The PDK used here is IHP SG13G2 with a modified .lib file: the timing, capacitance and power values were changed, while the .lef, .gds and wire RC files are unchanged. All results below are for the modified .lib, and differ from what the original PDK gives.

File: src/rtl/counter_burst_arbiter.sv
// Round-robin arbiter sharing one up/down step counter between N_REQ requesters.
// The granted requester gets a 1..16 step burst, with wrap or saturate chosen per burst.
module counter_burst_arbiter #(
  parameter int WIDTH = 8,
  parameter int N_REQ = 2
) (
  input  logic                 clk,
  input  logic                 rst,
  input  logic [N_REQ-1:0]     req,
  input  logic [N_REQ-1:0]     req_dir,
  input  logic [4*N_REQ-1:0]   req_len,
  input  logic                 sat_en,
  output logic [N_REQ-1:0]     gnt,
  output logic [N_REQ-1:0]     done,
  output logic [WIDTH-1:0]     count,
  output logic                 busy,
  output logic                 clip
);
  localparam int IW = (N_REQ > 1) ? $clog2(N_REQ) : 1;

  typedef enum logic {S_IDLE = 1'b0, S_RUN = 1'b1} state_t;

  state_t           r_state, w_state_nxt;
  logic [IW-1:0]    r_ptr, w_sel, w_cand;
  logic             w_found;
  logic             r_dir, r_sat;
  logic [3:0]       r_rem, w_len;
  logic [WIDTH-1:0] r_count, w_count_nxt, w_step;
  logic [N_REQ-1:0] r_gnt, r_done, w_gnt_nxt, w_done_nxt;
  logic             r_busy, r_clip, w_busy_nxt, w_clip_nxt, w_at_bound, w_clip;

  assign gnt   = r_gnt;
  assign done  = r_done;
  assign count = r_count;
  assign busy  = r_busy;
  assign clip  = r_clip;

  // First asserted requester at or above the RR pointer, wrapping around.
  always_comb begin
    w_found = 1'b0;
    w_sel   = '0;
    w_cand  = '0;
    for (int k = 0; k < N_REQ; k++) begin
      w_cand = IW'((int'(r_ptr) + k) % N_REQ);
      if (!w_found && req[w_cand]) begin
        w_found = 1'b1;
        w_sel   = w_cand;
      end
    end
    w_len = req_len[{w_sel, 2'b00} +: 4];
  end

  always_comb begin
    w_at_bound = r_dir ? (r_count == {WIDTH{1'b1}}) : (r_count == {WIDTH{1'b0}});
    w_clip     = w_at_bound && r_sat;
    if (w_clip)
      w_step = r_count;
    else if (r_dir)
      w_step = r_count + WIDTH'(1);
    else
      w_step = r_count - WIDTH'(1);
  end

  always_ff @(posedge clk or posedge rst) begin
    if (rst) begin
      r_state <= S_IDLE;
      r_count <= '0;
      r_gnt   <= '0;
      r_done  <= '0;
      r_busy  <= 1'b0;
      r_clip  <= 1'b0;
    end else begin
      r_state <= w_state_nxt;
      r_count <= w_count_nxt;
      r_gnt   <= w_gnt_nxt;
      r_done  <= w_done_nxt;
      r_busy  <= w_busy_nxt;
      r_clip  <= w_clip_nxt;
    end
  end

  always_comb begin
    case (r_state)
      S_IDLE:  w_state_nxt = w_found ? S_RUN : S_IDLE;
      S_RUN:   w_state_nxt = (r_rem == 4'd0) ? S_IDLE : S_RUN;
      default: w_state_nxt = S_IDLE;
    endcase
  end

  // Next values of the registered outputs; done goes to whoever held the grant.
  always_comb begin
    w_count_nxt = r_count;
    w_gnt_nxt   = r_gnt;
    w_busy_nxt  = r_busy;
    w_done_nxt  = '0;
    w_clip_nxt  = 1'b0;
    case (r_state)
      S_IDLE: begin
        if (w_found) begin
          w_gnt_nxt  = N_REQ'(1) << w_sel;
          w_busy_nxt = 1'b1;
        end else begin
          w_gnt_nxt  = r_gnt;
        end
      end
      S_RUN: begin
        w_count_nxt = w_step;
        w_clip_nxt  = w_clip;
        if (r_rem == 4'd0) begin
          w_gnt_nxt  = '0;
          w_busy_nxt = 1'b0;
          w_done_nxt = r_gnt;
        end else begin
          w_done_nxt = '0;
        end
      end
      default: begin
        w_gnt_nxt  = '0;
        w_busy_nxt = 1'b0;
      end
    endcase
  end

  // Burst context is captured at grant so input changes mid-burst are ignored.
  always_ff @(posedge clk or posedge rst) begin
    if (rst) begin
      r_ptr <= '0;
      r_rem <= 4'd0;
      r_dir <= 1'b0;
      r_sat <= 1'b0;
    end else if (r_state == S_IDLE && w_found) begin
      r_ptr <= (w_sel == IW'(N_REQ - 1)) ? '0 : w_sel + IW'(1);
      r_rem <= w_len;
      r_dir <= req_dir[w_sel];
      r_sat <= sat_en;
    end else if (r_state == S_RUN && r_rem != 4'd0) begin
      r_rem <= r_rem - 4'd1;
    end
  end
endmodule

File: config.mk
export PLATFORM = ihp-sg13g2
export DESIGN_NAME = counter_burst_arbiter
export DESIGN_NICKNAME = d
export VERILOG_FILES = /design/src/rtl/counter_burst_arbiter.sv
export SDC_FILE = /design/constraint.sdc
export NUM_CORES = 1
export LEC_CHECK = 0
export ABC_AREA = 1
export BUFFER_PORTS_ARGS = -buffer_cell sg13g2_buf_2
export CAP_MARGIN = 5
export CORE_MARGIN = 24
export CORE_UTILIZATION = 54
export DETAILED_ROUTE_END_ITERATION = 12
export LIB_FILES = /design/modified/sg13g2_stdcell_typ_1p20V_25C.lib
export PLACE_DENSITY = 0.78
export SKIP_CTS_REPAIR_TIMING = 1
export SYNTH_ARGS = -nofsm -noshare
export SYNTH_HDL_FRONTEND = slang
export SYNTH_SLANG_ARGS = --single-unit
File: constraint.sdc
create_clock -name clk -period 1.4 [get_ports clk]
set_input_delay 0.35 -clock clk [delete_from_list [all_inputs] [get_ports clk]]
set_output_delay 0.35 -clock clk [all_outputs]
set_load 0.1 [all_outputs]
File: ihp-sg13g2_excerpts/config.mk
# From ihp-sg13g2/config.mk (excerpt)
# The design's config.mk overrides what is set with ?=.
export DONT_USE_CELLS += \
sg13g2_lgcp_1 \
sg13g2_sighold \
sg13g2_slgcp_1 \
sg13g2_dfrbp_2
export IO_PLACER_V ?= Metal2
export IO_PLACER_H ?= Metal3
export MIN_ROUTING_LAYER    ?= Metal2
export MAX_ROUTING_LAYER    ?= Metal5
File: ihp-sg13g2_excerpts/tech.lef
# From ihp-sg13g2/lef/sg13g2_tech.lef (excerpt)
LAYER Metal2
  TYPE ROUTING ;
  DIRECTION VERTICAL ;
  PITCH 0.48 ;
  WIDTH 0.20 ;
END Metal2
LAYER Metal3
  TYPE ROUTING ;
  DIRECTION HORIZONTAL ;
  PITCH 0.42 ;
  WIDTH 0.20 ;
END Metal3
LAYER Metal4
  TYPE ROUTING ;
  DIRECTION VERTICAL ;
  PITCH 0.48 ;
  WIDTH 0.20 ;
END Metal4
LAYER Metal5
  TYPE ROUTING ;
  DIRECTION HORIZONTAL ;
  PITCH 0.42 ;
  WIDTH 0.20 ;
END Metal5
# From ihp-sg13g2/lef/sg13g2_stdcell.lef (excerpt)
SITE CoreSite
  CLASS CORE ;
  SIZE 0.48 BY 3.78 ;
END CoreSite
File: ihp-sg13g2_excerpts/setRC.tcl
# From ihp-sg13g2/setRC.tcl (excerpt)
# kohm/um and pF/um, for estimates until the routed wires are extracted.
set_layer_rc -layer Metal2 -resistance 2.53519E-03 -capacitance 1.69121E-04
set_layer_rc -layer Metal3 -resistance 1.54329E-03 -capacitance 1.82832E-04
set_layer_rc -layer Metal4 -resistance 6.31424E-04 -capacitance 1.66454E-04
set_layer_rc -layer Metal5 -resistance 6.84051E-04 -capacitance 8.57431E-05
set_wire_rc -signal -resistance 2.07259E-03 -capacitance 1.73072E-04
set_wire_rc -clock -resistance 2.48603E-03 -capacitance 1.44812E-04
File: ihp-sg13g2_excerpts/modified/cells.lib
/* Modified .lib (not the original IHP SG13G2 values) */
/* An excerpt, not the whole library; the values are the modified ones that the flow read. It holds,
   for a selection of cell families, the type with the most instances after synthesis of run 1. Some
   cells of the worst setup path after layout of run 1 are included. Delay tables are given for some
   arcs of that path, cut to the rows and columns near its slews and loads. The other tables are
   samples, cut to their first index points. Everything else is left out. */
/* /design/modified/sg13g2_stdcell_typ_1p20V_25C.lib (modified) */
library (sg13g2_stdcell_typ_1p20V_25C) {
  delay_model : table_lookup;
  capacitive_load_unit (1,pf);
  leakage_power_unit : "1pW";
  time_unit : "1ns";
  voltage_unit : "1V";
  nom_voltage : 1.2;
  power_lut_template (POWER_7x7ds1) {
    variable_1 : input_transition_time;
    variable_2 : total_output_net_capacitance;
  }
  lu_table_template (TIMING_DELAY_7x7ds1) {
    variable_1 : input_net_transition;
    variable_2 : total_output_net_capacitance;
  }
  power_lut_template (passive_POWER_7x1ds1) {
    variable_1 : input_transition_time;
  }
  cell (sg13g2_a21oi_1) {
    area : 9.072;
    cell_leakage_power : 193.466;
    pin (Y) {
      direction : "output";
      function : "!((A1*A2)+B1)";
      timing () {
        related_pin : "A1";
        timing_sense : negative_unate;
        timing_type : combinational;
        cell_rise (TIMING_DELAY_7x7ds1) {
          index_1 ("0.0186, 0.0966, 0.174");
          index_2 ("0.001, 0.0234");
          values ( \
            "0.0534776, 0.203721", \
            "0.0828185, 0.240725", \
            "0.0988797, 0.271835" \
          );
        }
      }
    }
    pin (A1) {
      direction : "input";
      capacitance : 0.00210974;
      rise_capacitance : 0.00209014;
      fall_capacitance : 0.00212934;
    }
    pin (A2) {
      direction : "input";
      capacitance : 0.00213464;
      rise_capacitance : 0.00216707;
      fall_capacitance : 0.00210221;
    }
    pin (B1) {
      direction : "input";
      capacitance : 0.0020148;
      rise_capacitance : 0.00206416;
      fall_capacitance : 0.00196545;
    }
  }
  cell (sg13g2_and2_1) {
    area : 9.072;
    cell_leakage_power : 183.021;
    pin (X) {
      direction : "output";
      function : "(A*B)";
      timing () {
        related_pin : "A";
        timing_sense : positive_unate;
        timing_type : combinational;
        cell_rise (TIMING_DELAY_7x7ds1) {
          index_1 ("0.0186, 0.0966, 0.174");
          index_2 ("0.001, 0.0234, 0.039");
          values ( \
            "0.0583418, 0.118872, 0.157331", \
            "0.0866687, 0.148056, 0.186447", \
            "0.105258, 0.167372, 0.205962" \
          );
        }
      }
    }
    pin (A) {
      direction : "input";
      capacitance : 0.00205947;
      rise_capacitance : 0.00206094;
      fall_capacitance : 0.002058;
    }
    pin (B) {
      direction : "input";
      capacitance : 0.00205426;
      rise_capacitance : 0.0020975;
      fall_capacitance : 0.00201102;
    }
  }
  cell (sg13g2_buf_2) {
    area : 9.072;
    pin (X) {
      direction : "output";
      function : "A";
      timing () {
        related_pin : "A";
        timing_sense : positive_unate;
        timing_type : combinational;
        cell_rise (TIMING_DELAY_7x7ds1) {
          index_1 ("0.0186, 0.0966");
          index_2 ("0.078, 0.1296");
          values ( \
            "0.246452, 0.350781", \
            "0.302238, 0.406494" \
          );
        }
      }
    }
    pin (A) {
      direction : "input";
      capacitance : 0.0021216;
      rise_capacitance : 0.00215703;
      fall_capacitance : 0.00208617;
    }
  }
  cell (sg13g2_buf_8) {
    area : 23.5872;
    cell_leakage_power : 1142.94;
    pin (X) {
      direction : "output";
      function : "A";
    }
    pin (A) {
      direction : "input";
      capacitance : 0.00693828;
      rise_capacitance : 0.00705417;
      fall_capacitance : 0.0068224;
    }
  }
  cell (sg13g2_dfrbpq_1) {
    area : 48.9888;
    cell_leakage_power : 633.04;
    pin (Q) {
      direction : "output";
      function : "IQ";
    }
    pin (CLK) {
      direction : "input";
      capacitance : 0.00218805;
      rise_capacitance : 0.00234579;
      fall_capacitance : 0.00200402;
      internal_power () {
        rise_power (passive_POWER_7x1ds1) {
          index_1 ("0.0186, 0.0966, 0.174");
          values ( \
            "0.0106049, 0.0102341, 0.0102594" \
          );
        }
      }
    }
    pin (D) {
      direction : "input";
      capacitance : 0.0011215;
      rise_capacitance : 0.00111353;
      fall_capacitance : 0.00112948;
    }
    pin (RESET_B) {
      direction : "input";
      capacitance : 0.00401846;
      rise_capacitance : 0.00402631;
      fall_capacitance : 0.00401192;
    }
    ff (IQ,IQN) {
      clear : "RESET_B'";
      clocked_on : "CLK";
      next_state : "D";
    }
  }
  cell (sg13g2_dfrbpq_2) {
    area : 50.8032;
    pin (Q) {
      direction : "output";
      function : "IQ";
      timing () {
        related_pin : "CLK";
        timing_sense : non_unate;
        timing_type : rising_edge;
        cell_rise (TIMING_DELAY_7x7ds1) {
          index_1 ("0.0966, 0.174");
          index_2 ("0.001, 0.0468, 0.078");
          values ( \
            "0.254235, 0.343213, 0.397186", \
            "0.286087, 0.375045, 0.428967" \
          );
        }
      }
    }
    pin (CLK) {
      direction : "input";
      capacitance : 0.00219546;
      rise_capacitance : 0.00235347;
      fall_capacitance : 0.00201111;
    }
    pin (D) {
      direction : "input";
      capacitance : 0.00112439;
      rise_capacitance : 0.00111653;
      fall_capacitance : 0.00113226;
    }
    pin (RESET_B) {
      direction : "input";
      capacitance : 0.00405327;
      rise_capacitance : 0.00406145;
      fall_capacitance : 0.00404645;
    }
    ff (IQ,IQN) {
      clear : "RESET_B'";
      clocked_on : "CLK";
      next_state : "D";
    }
  }
  cell (sg13g2_inv_1) {
    area : 5.4432;
    cell_leakage_power : 81.2741;
    pin (Y) {
      direction : "output";
      function : "!(A)";
      timing () {
        related_pin : "A";
        timing_sense : negative_unate;
        timing_type : combinational;
        cell_rise (TIMING_DELAY_7x7ds1) {
          index_1 ("0.0186, 0.0966, 0.174");
          index_2 ("0.001, 0.0234");
          values ( \
            "0.0257059, 0.106121", \
            "0.0497917, 0.159224", \
            "0.0618241, 0.201288" \
          );
        }
      }
      internal_power () {
        related_pin : "A";
        rise_power (POWER_7x7ds1) {
          index_1 ("0.0186, 0.0966, 0.174");
          index_2 ("0.001, 0.0234, 0.039");
          values ( \
            "0.00142727, 0.00183538, 0.00182977", \
            "0.00142684, 0.0016082, 0.00168026", \
            "0.00159932, 0.00155584, 0.00159937" \
          );
        }
      }
    }
    pin (A) {
      direction : "input";
      capacitance : 0.00229396;
      rise_capacitance : 0.00233536;
      fall_capacitance : 0.00225257;
    }
  }
  cell (sg13g2_mux2_1) {
    area : 18.144;
    cell_leakage_power : 411.386;
    pin (X) {
      direction : "output";
      function : "(!S*A0)+(S*A1)";
      timing () {
        related_pin : "A0";
        timing_sense : positive_unate;
        timing_type : combinational;
        cell_rise (TIMING_DELAY_7x7ds1) {
          index_1 ("0.0186, 0.0966, 0.174");
          index_2 ("0.001, 0.0234");
          values ( \
            "0.0855388, 0.162", \
            "0.12399, 0.200812", \
            "0.150155, 0.227944" \
          );
        }
      }
    }
    pin (A0) {
      direction : "input";
      capacitance : 0.00247469;
      rise_capacitance : 0.00251248;
      fall_capacitance : 0.00243689;
    }
    pin (A1) {
      direction : "input";
      capacitance : 0.0025673;
      rise_capacitance : 0.00260494;
      fall_capacitance : 0.00252966;
    }
    pin (S) {
      direction : "input";
      capacitance : 0.00449478;
      rise_capacitance : 0.00453597;
      fall_capacitance : 0.00445359;
    }
  }
  cell (sg13g2_nand2_1) {
    area : 7.2576;
    cell_leakage_power : 96.6823;
    pin (Y) {
      direction : "output";
      function : "!(A*B)";
      timing () {
        related_pin : "A";
        timing_sense : negative_unate;
        timing_type : combinational;
        cell_rise (TIMING_DELAY_7x7ds1) {
          index_1 ("0.0186, 0.0966");
          index_2 ("0.001, 0.0234");
          values ( \
            "0.0204462, 0.0781743", \
            "0.039335, 0.116562" \
          );
        }
      }
      internal_power () {
        related_pin : "B";
        rise_power (POWER_7x7ds1) {
          index_1 ("0.0186, 0.0966, 0.174");
          index_2 ("0.001, 0.0234");
          values ( \
            "0.00178388, 0.0019188", \
            "0.00164437, 0.00179431", \
            "0.00175076, 0.00173792" \
          );
        }
      }
    }
    pin (A) {
      direction : "input";
      capacitance : 0.00291479;
      rise_capacitance : 0.00295692;
      fall_capacitance : 0.00287266;
    }
    pin (B) {
      direction : "input";
      capacitance : 0.0030079;
      rise_capacitance : 0.00312699;
      fall_capacitance : 0.0028888;
    }
  }
  cell (sg13g2_nor2_1) {
    area : 7.2576;
    cell_leakage_power : 130.19;
    pin (Y) {
      direction : "output";
      function : "!(A+B)";
      timing () {
        related_pin : "A";
        timing_sense : negative_unate;
        timing_type : combinational;
        cell_rise (TIMING_DELAY_7x7ds1) {
          index_1 ("0.0186, 0.0966, 0.174");
          index_2 ("0.001, 0.0234, 0.039");
          values ( \
            "0.0406895, 0.167729, 0.254815", \
            "0.0636423, 0.197919, 0.285297", \
            "0.076114, 0.22426, 0.312753" \
          );
        }
      }
    }
    pin (A) {
      direction : "input";
      capacitance : 0.00301027;
      rise_capacitance : 0.00298206;
      fall_capacitance : 0.00303849;
    }
    pin (B) {
      direction : "input";
      capacitance : 0.00288987;
      rise_capacitance : 0.00296284;
      fall_capacitance : 0.00281689;
    }
  }
  cell (sg13g2_o21ai_1) {
    area : 9.072;
    cell_leakage_power : 144.37;
    pin (Y) {
      direction : "output";
      function : "!((A1+A2)*B1)";
      timing () {
        related_pin : "A1";
        timing_sense : negative_unate;
        timing_type : combinational;
        cell_rise (TIMING_DELAY_7x7ds1) {
          index_1 ("0.0186, 0.0966, 0.174");
          index_2 ("0.001, 0.0234, 0.039");
          values ( \
            "0.106946, 0.357803, 0.529574", \
            "0.152557, 0.409651, 0.581875", \
            "0.182214, 0.454024, 0.626878" \
          );
        }
      }
    }
    pin (A1) {
      direction : "input";
      capacitance : 0.00296696;
      rise_capacitance : 0.00304848;
      fall_capacitance : 0.00288545;
    }
    pin (A2) {
      direction : "input";
      capacitance : 0.00293973;
      rise_capacitance : 0.00310424;
      fall_capacitance : 0.00277522;
    }
    pin (B1) {
      direction : "input";
      capacitance : 0.00282447;
      rise_capacitance : 0.00290367;
      fall_capacitance : 0.00274528;
    }
  }
  cell (sg13g2_xnor2_1) {
    area : 14.5152;
    cell_leakage_power : 196.715;
    pin (Y) {
      direction : "output";
      function : "!(A^B)";
      timing () {
        related_pin : "A";
        timing_sense : non_unate;
        timing_type : combinational;
        cell_rise (TIMING_DELAY_7x7ds1) {
          index_1 ("0.0186, 0.0966, 0.174");
          index_2 ("0.001, 0.0234");
          values ( \
            "0.0505884, 0.173366", \
            "0.0762022, 0.203282", \
            "0.0921139, 0.229121" \
          );
        }
      }
    }
    pin (A) {
      direction : "input";
      capacitance : 0.00511583;
      rise_capacitance : 0.00514603;
      fall_capacitance : 0.00508563;
    }
    pin (B) {
      direction : "input";
      capacitance : 0.00463036;
      rise_capacitance : 0.00464975;
      fall_capacitance : 0.00461098;
    }
  }
}
(results with the modified .lib)
[Cells and area after synthesis of run 1, for the excerpt's cell types]
Cells by type
  inv_1: count 26, area of all instances 141.5 sq um
  dfrbpq_1: count 22, area of all instances 1077.8 sq um
  nand2_1: count 22, area of all instances 159.7 sq um
  nor2_1: count 18, area of all instances 130.6 sq um
  o21ai_1: count 13, area of all instances 117.9 sq um
  a21oi_1: count 11, area of all instances 99.8 sq um
  xnor2_1: count 9, area of all instances 130.6 sq um
  buf_8: count 1, area of all instances 23.6 sq um
  mux2_1: count 1, area of all instances 18.1 sq um
  and2_1: count 1, area of all instances 9.1 sq um
  buf_2: count 1, area of all instances 9.1 sq um
  types not in the excerpt (16): count 32, area of all instances 337.4 sq um
  all cells: count 157, area of all instances 2255.3 sq um

[Slew, load and delay along the final worst setup path of run 1]
With extracted wires. A load is pins plus wire; the timer also models wire resistance, so a delay can differ from the table's value at that load.
Launch
  kind: flip-flop to output port
  launch clock arrival: 0.3004 ns
Arc by arc
  dfrbpq_2: pins CLK to Q, edges rise to rise, input wire delay 0.0000 ns, input slew 0.1008 ns, output load 0.0282 pF, arc delay 0.3086 ns
  buf_2: pins A to X, edges rise to rise, input wire delay 0.0002 ns, input slew 0.0847 ns, output load 0.1029 pF, arc delay 0.3429 ns
End of the path
  arrival: 0.9537 ns
  data required time: 1.0500 ns
  setup slack: 0.0963 ns

(results with the modified .lib)
==> impl_metrics.json, run 1 <==
{
  "synth_cells": 157,
  "p_per_area_nw_per_um2": 1262,
  "clock-sinks": 22,
  "min_period_over_period_pct": 93.12,
  "final_common_cell": "buf_2",
  "relSlewSlack_pct": 87.41,
  "yosys_warnings": 1,
  "wl_metal3_um": 1808,
  "synth_top_area_share_pct": 47.79,
  "initial_utilization_pct": 57.98,
  "critPathMaxStageDelay_ns": 0.34,
  "tightest_slew_ns": 0.3156,
  "crit_path_start_kind": "flip-flop",
  "path_class": "reg2out",
  "dieArea_um2": 12680,
  "num_vias": 1189,
  "syn_nets": 172,
  "vdd_ir_drop_max_v": 0.008665,
  "synth_compound_area_share_pct": 12.63,
  "p_leak_nw": 131.2,
  "status": "complete, no violations",
  "finClkSkew_ns": 0.02306,
  "rsz0062_at_grt": "true",
  "antenna_found_initial": 0,
  "critPathBufInv": 1,
  "die_x_um": 112.6,
  "place_hpwl_um": 3640,
  "diodes": 0,
  "num-nets-final": 222,
  "path_cells": "buf_2",
  "min-delay-path-class": "in2reg",
  "cp_max_fo": 6,
  "vias_per_cell": 5.744,
  "power_mw": 3.478,
  "synth-seq-cells": 22,
  "ant_nets": 0,
  "crit_required_ns": 1.05,
  "numCtsBuffers": 5,
  "tap_cells": 0,
  "wl_per_cell_um": 22.62,
  "setup-violations-final": 0,
  "area_delta_synth_final_pct": 22.20,
  "synth_comb_area_leader": "simple AND/OR/NAND/NOR gates",
  "cts_tree": "built",
  "fmax_ghz": 0.7670,
  "avgSynthCellArea_um2": 14.36,
  "htree_levels": 2,
  "grt_overflow": 0,
  "cp_data_arrival_time_ns": 0.95,
  "synth_seq_area_share_pct": 47.79,
  "synth_area_um2": 2255,
  "hold_viol": 0,
  "io_pins": 29,
  "cts_buffer_depth": 2,
  "min_period_ns": 1.304,
  "drc": 0,
  "path_clk_slew_ns": 0.10,
  "timing.final.max_slew_violations": 0,
  "drv_fanout": 0,
  "critPathTopFamily": "buffers and inverters",
  "synth-xor-area-share_pct": 6.436,
  "yosysTopAreaCell": "dfrbpq_1",
  "slowest_stage": "buf_2",
  "first_pass_iters": 4,
  "netlist_top_cells_area": "dfrbpq_1 (48%), nand2_1 (7.1%), inv_1 (6.3%)",
  "yosys.area_share.simple_pct": 23.01,
  "place_congestion": 0.5128,
  "drive_gt1_share_pct": 30.92,
  "mostFrequentLayoutCells": "buf_2 (37), inv_1 (25), nand2_1 (19)",
  "grt_pass1_wl_um": 7365,
  "rows": 16,
  "clock_latency_ns": 0.30,
  "fillers": 200,
  "endpoint_kind": "output pin",
  "max-cap-violations": 0,
  "dr_wl_metal4_um": 394,
  "final_util_pct": 70.85,
  "clock-root-buffer": "buf_2",
  "port_buffers": 28,
  "yosysUniqueCellTypes": 27,
  "synthFlopType": "dfrbpq_1",
  "grt_max_degree": 9,
  "first_global_vias": 1194,
  "grt_usage_pct": 5.337,
  "synth_mux_area_share_pct": 0.8045,
  "die_h_um": 112.6,
  "setup_tns_ns": 0,
  "core_area_um2": 3890,
  "routed_wl_um": 4682,
  "metal2_length_um": 2479,
  "drt_iter0_drc": 149
}
[tightest hold or removal path: stages]
cell     delay (ns)
buf_2          0.08
nand2_1        0.04
nand3_1        0.05
[kinds of logic (layout without fill, tap and decap cells)]
family	Yosys count	after routing
and+or+nand+nor	64	64
xor gates and xnor gates	10	10
buffers and inverters	31	81
muxes	1	1
AOI/OAI and AO/OA	29	29
DFF	22	22
[power by group]
part | total (mW) | internal [mW] | switching, mW
Sequential | 1.43 | 1.24 | 0.183
Clock | 0.188 | 0.0675 | 0.120
Combinational | 1.86 | 0.596 | 1.27
Total | 3.48 | 1.91 | 1.57
[state kept, by name (all words and copies together), names as in the netlist]
signal	cells
r_dir	1
count	8
r_sat	1
clip	1
busy	1
r_state	1
r_ptr	1
done	2
gnt	2
r_rem	4
[final timing paths]
kind	startpoint	end	slack (ns)	depth (start not counted)
worst min-delay path	req_dir[0]	r_dir	0.26	3
worst max-delay path	count[0]	count[0]	0.1	1
worst max register to register	r_dir	count[6]	0.1	8
min in group asynchronous	rst	done[1]	0.43	2
max in group asynchronous	rst	count[4]	0.68	3
worst min register to register	gnt[1]	done[1]	0.37	2
[cells in the mapped netlist, types with 2 or more instances]
master    number
nor2_2         2
a21oi_1       11
nor2_1        18
o21ai_1       13
xnor2_1        9
a221oi_1       2
nand3_1       11
nor3_1         2
nand2_1       22
nand4_1        2
inv_1         26
dfrbpq_1      22
nor2b_1        3
[metal layers]
metal / GRT usage, % / part of all wire [%]
Metal4: 0.2657 / 8.4
Metal5: 0 / 0
Metal3: 7.681 / 39
Metal2: 14.23 / 53
[metrics by stage]
step                      cells  setup WS, ns  hold slack [ns]  cell area, µm²
after global placement      193      -0.01321           0.3383            2571
after floorplan             157      0.003871           0.3117            2270
after CTS                   200       -0.1385           0.2489            2627
after global routing        207      -0.04099           0.2210            2756
final                       207       0.09628           0.2571            2756
after detailed placement    193      -0.08702           0.3424            2571
[layout make-up]
type	instances	area, µm²	share of cell area [%]
multi-input combinational	104	1002	36.34
inverter	29	186.9	6.781
timing repair buffer	45	417.3	15.14
sequential	22	1094	39.70
clock buffer	5	45.36	1.646
clock inverter	2	10.89	0.3950
(Power assumes the default switching activity.)
==> run 2: changes to the inputs <==
--- a/config.mk
+++ b/config.mk
@@ -12,7 +12,7 @@
 export CORE_UTILIZATION = 54
 export DETAILED_ROUTE_END_ITERATION = 12
 export LIB_FILES = /design/modified/sg13g2_stdcell_typ_1p20V_25C.lib
-export PLACE_DENSITY = 0.78
+export PLACE_DENSITY_LB_ADDON = 0.3
 export SKIP_CTS_REPAIR_TIMING = 1
 export SYNTH_ARGS = -nofsm -noshare
 export SYNTH_HDL_FRONTEND = slang
(results with the modified .lib)
==> impl_metrics.json, run 2 (synthesized netlist as in run 1, its figures left out) <==
{
  "dp_cells": 196,
  "numCtsBuffers": 5,
  "crit_required_ns": 1.54,
  "mostFrequentLayoutCells": "buf_2 (39), inv_1 (28), nand2_1 (22)",
  "ant_nets": 0,
  "largest_reg_flops": 8,
  "core_area_um2": 3890,
  "drt_iter0_drc": 100,
  "endpoint_kind": "flip-flop",
  "io_pins": 29,
  "port_buffers": 28,
  "finClkSkew_ns": 0.01776,
  "cp_max_fo": 8,
  "p_leak_nw": 142.0,
  "clock_latency_ns": 0.30,
  "hold_slack_ns": 0.2551,
  "final_common_cell": "buf_2",
  "fmax_ghz": 0.7653,
  "antenna_found_initial": 0,
  "stdcell_count": 206,
  "drive_gt1_share_pct": 27.67,
  "htree_levels": 2,
  "path_class": "reg2reg",
  "setup-violations-final": 0,
  "dieArea_um2": 12680,
  "wl_per_cell_um": 22.25,
  "drc": 0,
  "grt_max_degree": 9,
  "clock-sinks": 22,
  "grt_pass1_wl_um": 7005,
  "vdd_ir_drop_max_v": 0.009644,
  "hold_viol": 0,
  "num_vias": 1182,
  "diodes": 0,
  "min_period_over_period_pct": 93.34,
  "initial_utilization_pct": 57.98,
  "place_congestion": 0.5309,
  "timing.final.max_slew_violations": 0,
  "cp_data_arrival_time_ns": 1.44,
  "num-nets-final": 220,
  "setup_tns_ns": 0,
  "grt_usage_pct": 5.189,
  "drv_fanout": 0,
  "place_hpwl_um": 3618,
  "dpl_cell_area_um2": 2589,
  "die_h_um": 112.6,
  "min_period_ns": 1.307,
  "relSlewSlack_pct": 87.20,
  "cts_tree": "built",
  "die_x_um": 112.6,
  "first_global_vias": 1129,
  "vias_per_cell": 5.738,
  "power_mw": 3.395,
  "p_per_area_nw_per_um2": 1265,
  "clock-root-buffer": "buf_2",
  "area_delta_synth_final_pct": 18.99,
  "routed_wl_um": 4583,
  "first_pass_iters": 4,
  "crit_path_start_kind": "flip-flop",
  "max-cap-violations": 0,
  "tap_cells": 0,
  "stdcell_area_um2": 2684,
  "rows": 16,
  "status": "complete, no violations",
  "min-delay-path-class": "in2reg",
  "path_clk_slew_ns": 0.08,
  "grt_overflow": 0,
  "tightest_slew_ns": 0.3211,
  "cts_buffer_depth": 2
}
run 2: cell type report:
| class | count | area (µm²) |
|---|---|---|
| clock inverter | 2 | 10.89 |
| sequential | 22 | 1096 |
| timing repair buffer | 43 | 373.8 |
| fill | 189 | 1207 |
| inverter | 29 | 177.8 |
| multi-input combinational | 104 | 972.5 |
| clock buffer | 6 | 52.62 |
run 2: metrics by stage:
step | util, % | setup slack [ns]
after floorplan | - | 0.003871
after detailed placement | 66.56 | -0.001717
after global placement | 66.56 | 0.04278
final | 68.98 | 0.09327
after CTS | 68.19 | 0.01114
after global routing | 68.98 | -0.009083
run 2: report_power, final:
part | internal [mW] | switching, mW | total, mW
logic | 0.539 | 1.24 | 1.78
clock network | 0.0745 | 0.122 | 0.196
registers | 1.24 | 0.178 | 1.42
run 2: layer usage:
layer / up-vias / global-route usage [%] / wire length [µm]
Metal2: 512 / 13.78 / 2307
Metal1: 617 / - / -
Metal5: - / 0 / 14
Metal4: 2 / 0.1898 / 334
Metal3: 51 / 7.566 / 1926
run 2: path summary, 6_finish.rpt:
path	startpoint	to	slack [ns]	cells after the start
max in group asynchronous	rst	r_rem[0]	0.73	3
setup / recovery	r_dir	count[4]	0.09	9
hold reg to reg	busy	busy	0.38	2
hold / removal	req_dir[0]	r_dir	0.26	3
setup reg to reg	r_dir	count[4]	0.09	9
min in group asynchronous	rst	done[0]	0.39	2
run 2: critical path: stages (launching register included):
cell and delay (ns):
dfrbpq_2 0.30, nand2_1 0.06, inv_1 0.06, nand3_1 0.08, o21ai_1 0.20, nand3_1 0.11
nand2_1 0.06, inv_1 0.05, buf_2 0.14, a21oi_1 0.10
==> run 3: changes to the inputs <==
==> constraint.sdc (replaced) <==
create_clock -name clk -period 1.4 [get_ports clk]
set_input_delay 0.07 -clock clk [delete_from_list [all_inputs] [get_ports clk]]
set_output_delay 0.07 -clock clk [all_outputs]
set_load 0.1 [all_outputs]
(results with the modified .lib)
==> impl_metrics.json, run 3 (synthesized netlist as in run 1, its figures left out) <==
{
  "status": "complete, no violations",
  "path_class": "reg2reg",
  "drive_gt1_share_pct": 30.24,
  "io_pins": 29,
  "die_x_um": 112.6,
  "timing.final.max_slew_violations": 0,
  "min-delay-path-class": "in2reg",
  "wl_per_cell_um": 22.68,
  "crit_required_ns": 1.56,
  "core_area_um2": 3890,
  "r2r-end": "count[6]",
  "min_from": "req_len[0]",
  "diodes": 0,
  "p_switching_mw": 1.572,
  "grt_usage_pct": 5.304,
  "largest_reg_flops": 8,
  "final_common_cell": "buf_2",
  "place_congestion": 0.5139,
  "drc": 0,
  "power_frac_seq_pct": 40.7,
  "grt_pass1_wl_um": 7171,
  "clock_power_share_pct": 5.3,
  "antenna_found_initial": 0,
  "critPathMaxStageDelay_ns": 0.28,
  "fmax_ghz": 0.7505,
  "endpoint_kind": "flip-flop",
  "tightest_slew_ns": 0.3204,
  "place_hpwl_um": 3677,
  "drt_iter0_drc": 143,
  "max-cap-violations": 0,
  "crit_path_frequent_cell": "xnor2_1",
  "cp_max_fo": 8,
  "area_delta_synth_final_pct": 23.01,
  "hold_slack_ns": 0.07848,
  "setup-violations-final": 0,
  "share_comb_of_total_power_pct": 54.1,
  "path_clk_slew_ns": 0.09,
  "num_vias": 1164,
  "fillers": 186,
  "finClkSkew_ns": 0.009394,
  "rows": 16,
  "path_cells": "buf_4 > xnor2_1 > inv_1 > nor3_2 > nand3_1 > o21ai_1 > xnor2_1 > a21oi_1",
  "r2r-start": "r_dir",
  "multiInputGateArea_um2": 987.0,
  "initial_utilization_pct": 57.98,
  "min_period_over_period_pct": 95.18,
  "port_buffers": 28,
  "crit_path_start_kind": "flip-flop",
  "first_global_vias": 1130,
  "p_per_area_nw_per_um2": 1262,
  "first_pass_iters": 4,
  "critPathBufInv": 2,
  "seq_area_um2": 1096,
  "r2r_slack_ns": 0.07,
  "htree_levels": 2,
  "grt_overflow": 0,
  "cts_tree": "built",
  "rsz0062_at_grt": "true",
  "clock-sinks": 22,
  "drv_fanout": 0,
  "numCtsBuffers": 5,
  "tap_cells": 0,
  "num-nets-final": 220,
  "min_period_ns": 1.332,
  "die_h_um": 112.6,
  "clock_latency_ns": 0.29,
  "rr_worst_depth": 8,
  "critPathTopFamily": "flip-flops",
  "vdd_ir_drop_max_v": 0.01012,
  "power_mw": 3.502,
  "intPower_mw": 1.929,
  "p_leak_nw": 134.4,
  "mostFrequentLayoutCells": "buf_2 (35), inv_1 (26), nand2_1 (21)",
  "grt_max_degree": 9,
  "hold_path_end": "r_rem[0]",
  "cp_data_arrival_time_ns": 1.49,
  "dieArea_um2": 12680,
  "timing.hold.worst_path_depth": 5,
  "ant_nets": 0,
  "hold_viol": 0,
  "routed_wl_um": 4650,
  "switching_share_pct": 44.90,
  "vias_per_cell": 5.678,
  "slowest_stage": "dfrbpq_2",
  "clock-root-buffer": "buf_2",
  "cts_buffer_depth": 2,
  "relSlewSlack_pct": 87.22
}
## run 3: changes by cell type in the layout (fill, tap and decap cells not counted), moves of 2 or more
cell	change
dlygate4sd3_1	+3
buf_2	-4
buf_8	+3
inv_1	-2
buf_1	-4
## run 3: worst max-delay path by stage
| stage | from | to | slack, ns | cells past startpoint |
|---|---|---|---|---|
| floorplan | count[7] | count[3] | 0.004 | 10 |
| global route | r_dir | count[6] | -0.03 | 8 |
| detailed placement | count[3] | count[2] | 0.06 | 8 |
| finish | r_dir | count[6] | 0.07 | 8 |
| CTS | r_dir | count[5] | 0.03 | 9 |
| global placement | count[7] | count[2] | 0.14 | 10 |
## run 3: through the flow
stage                     TNS (ns)  utilization [%]  area (µm²)  instances  worst slack [ns]
final                            0            71.32        2774        205           0.06751
after global routing      -0.04230            71.32        2774        205          -0.03250
after CTS                        0            67.40        2622        200           0.02561
after detailed placement         0            65.95        2566        193           0.06307
after global placement           0            65.95        2566        193            0.1364
after floorplan                  0                -        2270        157          0.003871
## run 3: final cells by class
| cell class | instances | share of cell area (%) |
|---|---|---|
| multi-input combinational | 104 | 35.58 |
| timing repair buffer | 43 | 16.22 |
| sequential | 22 | 39.50 |
| inverter | 29 | 6.671 |
| clock inverter | 2 | 0.3924 |
| clock buffer | 5 | 1.635 |
## run 3: power groups by stage
stage / Combinational, mW / Sequential, mW / Clock (mW)
after floorplan: 0.814 / 1.96 / 0
final: 1.89 / 1.42 / 0.185
after detailed placement: 1.74 / 1.43 / 0
after global routing: 2.07 / 1.45 / 0.222
after CTS: 1.74 / 1.41 / 0.191
after global placement: 1.67 / 1.42 / 0
## run 3: worst register-to-register path, stage by stage (launching register included)
cell and delay [ns]:
dfrbpq_2 0.28, buf_4 0.18, xnor2_1 0.11, inv_1 0.10, nor3_2 0.13, nand3_1 0.10, o21ai_1 0.10, xnor2_1 0.11
a21oi_1 0.07
## run 3: metal layers
layer | GRT usage [%] | wire length (µm) | up-vias
Metal3 | 7.681 | 1894 | 53
Metal5 | 0 | 0 | -
Metal1 | - | - | 617
Metal2 | 13.78 | 2461 | 494
Metal4 | 0.5693 | 294 | 0
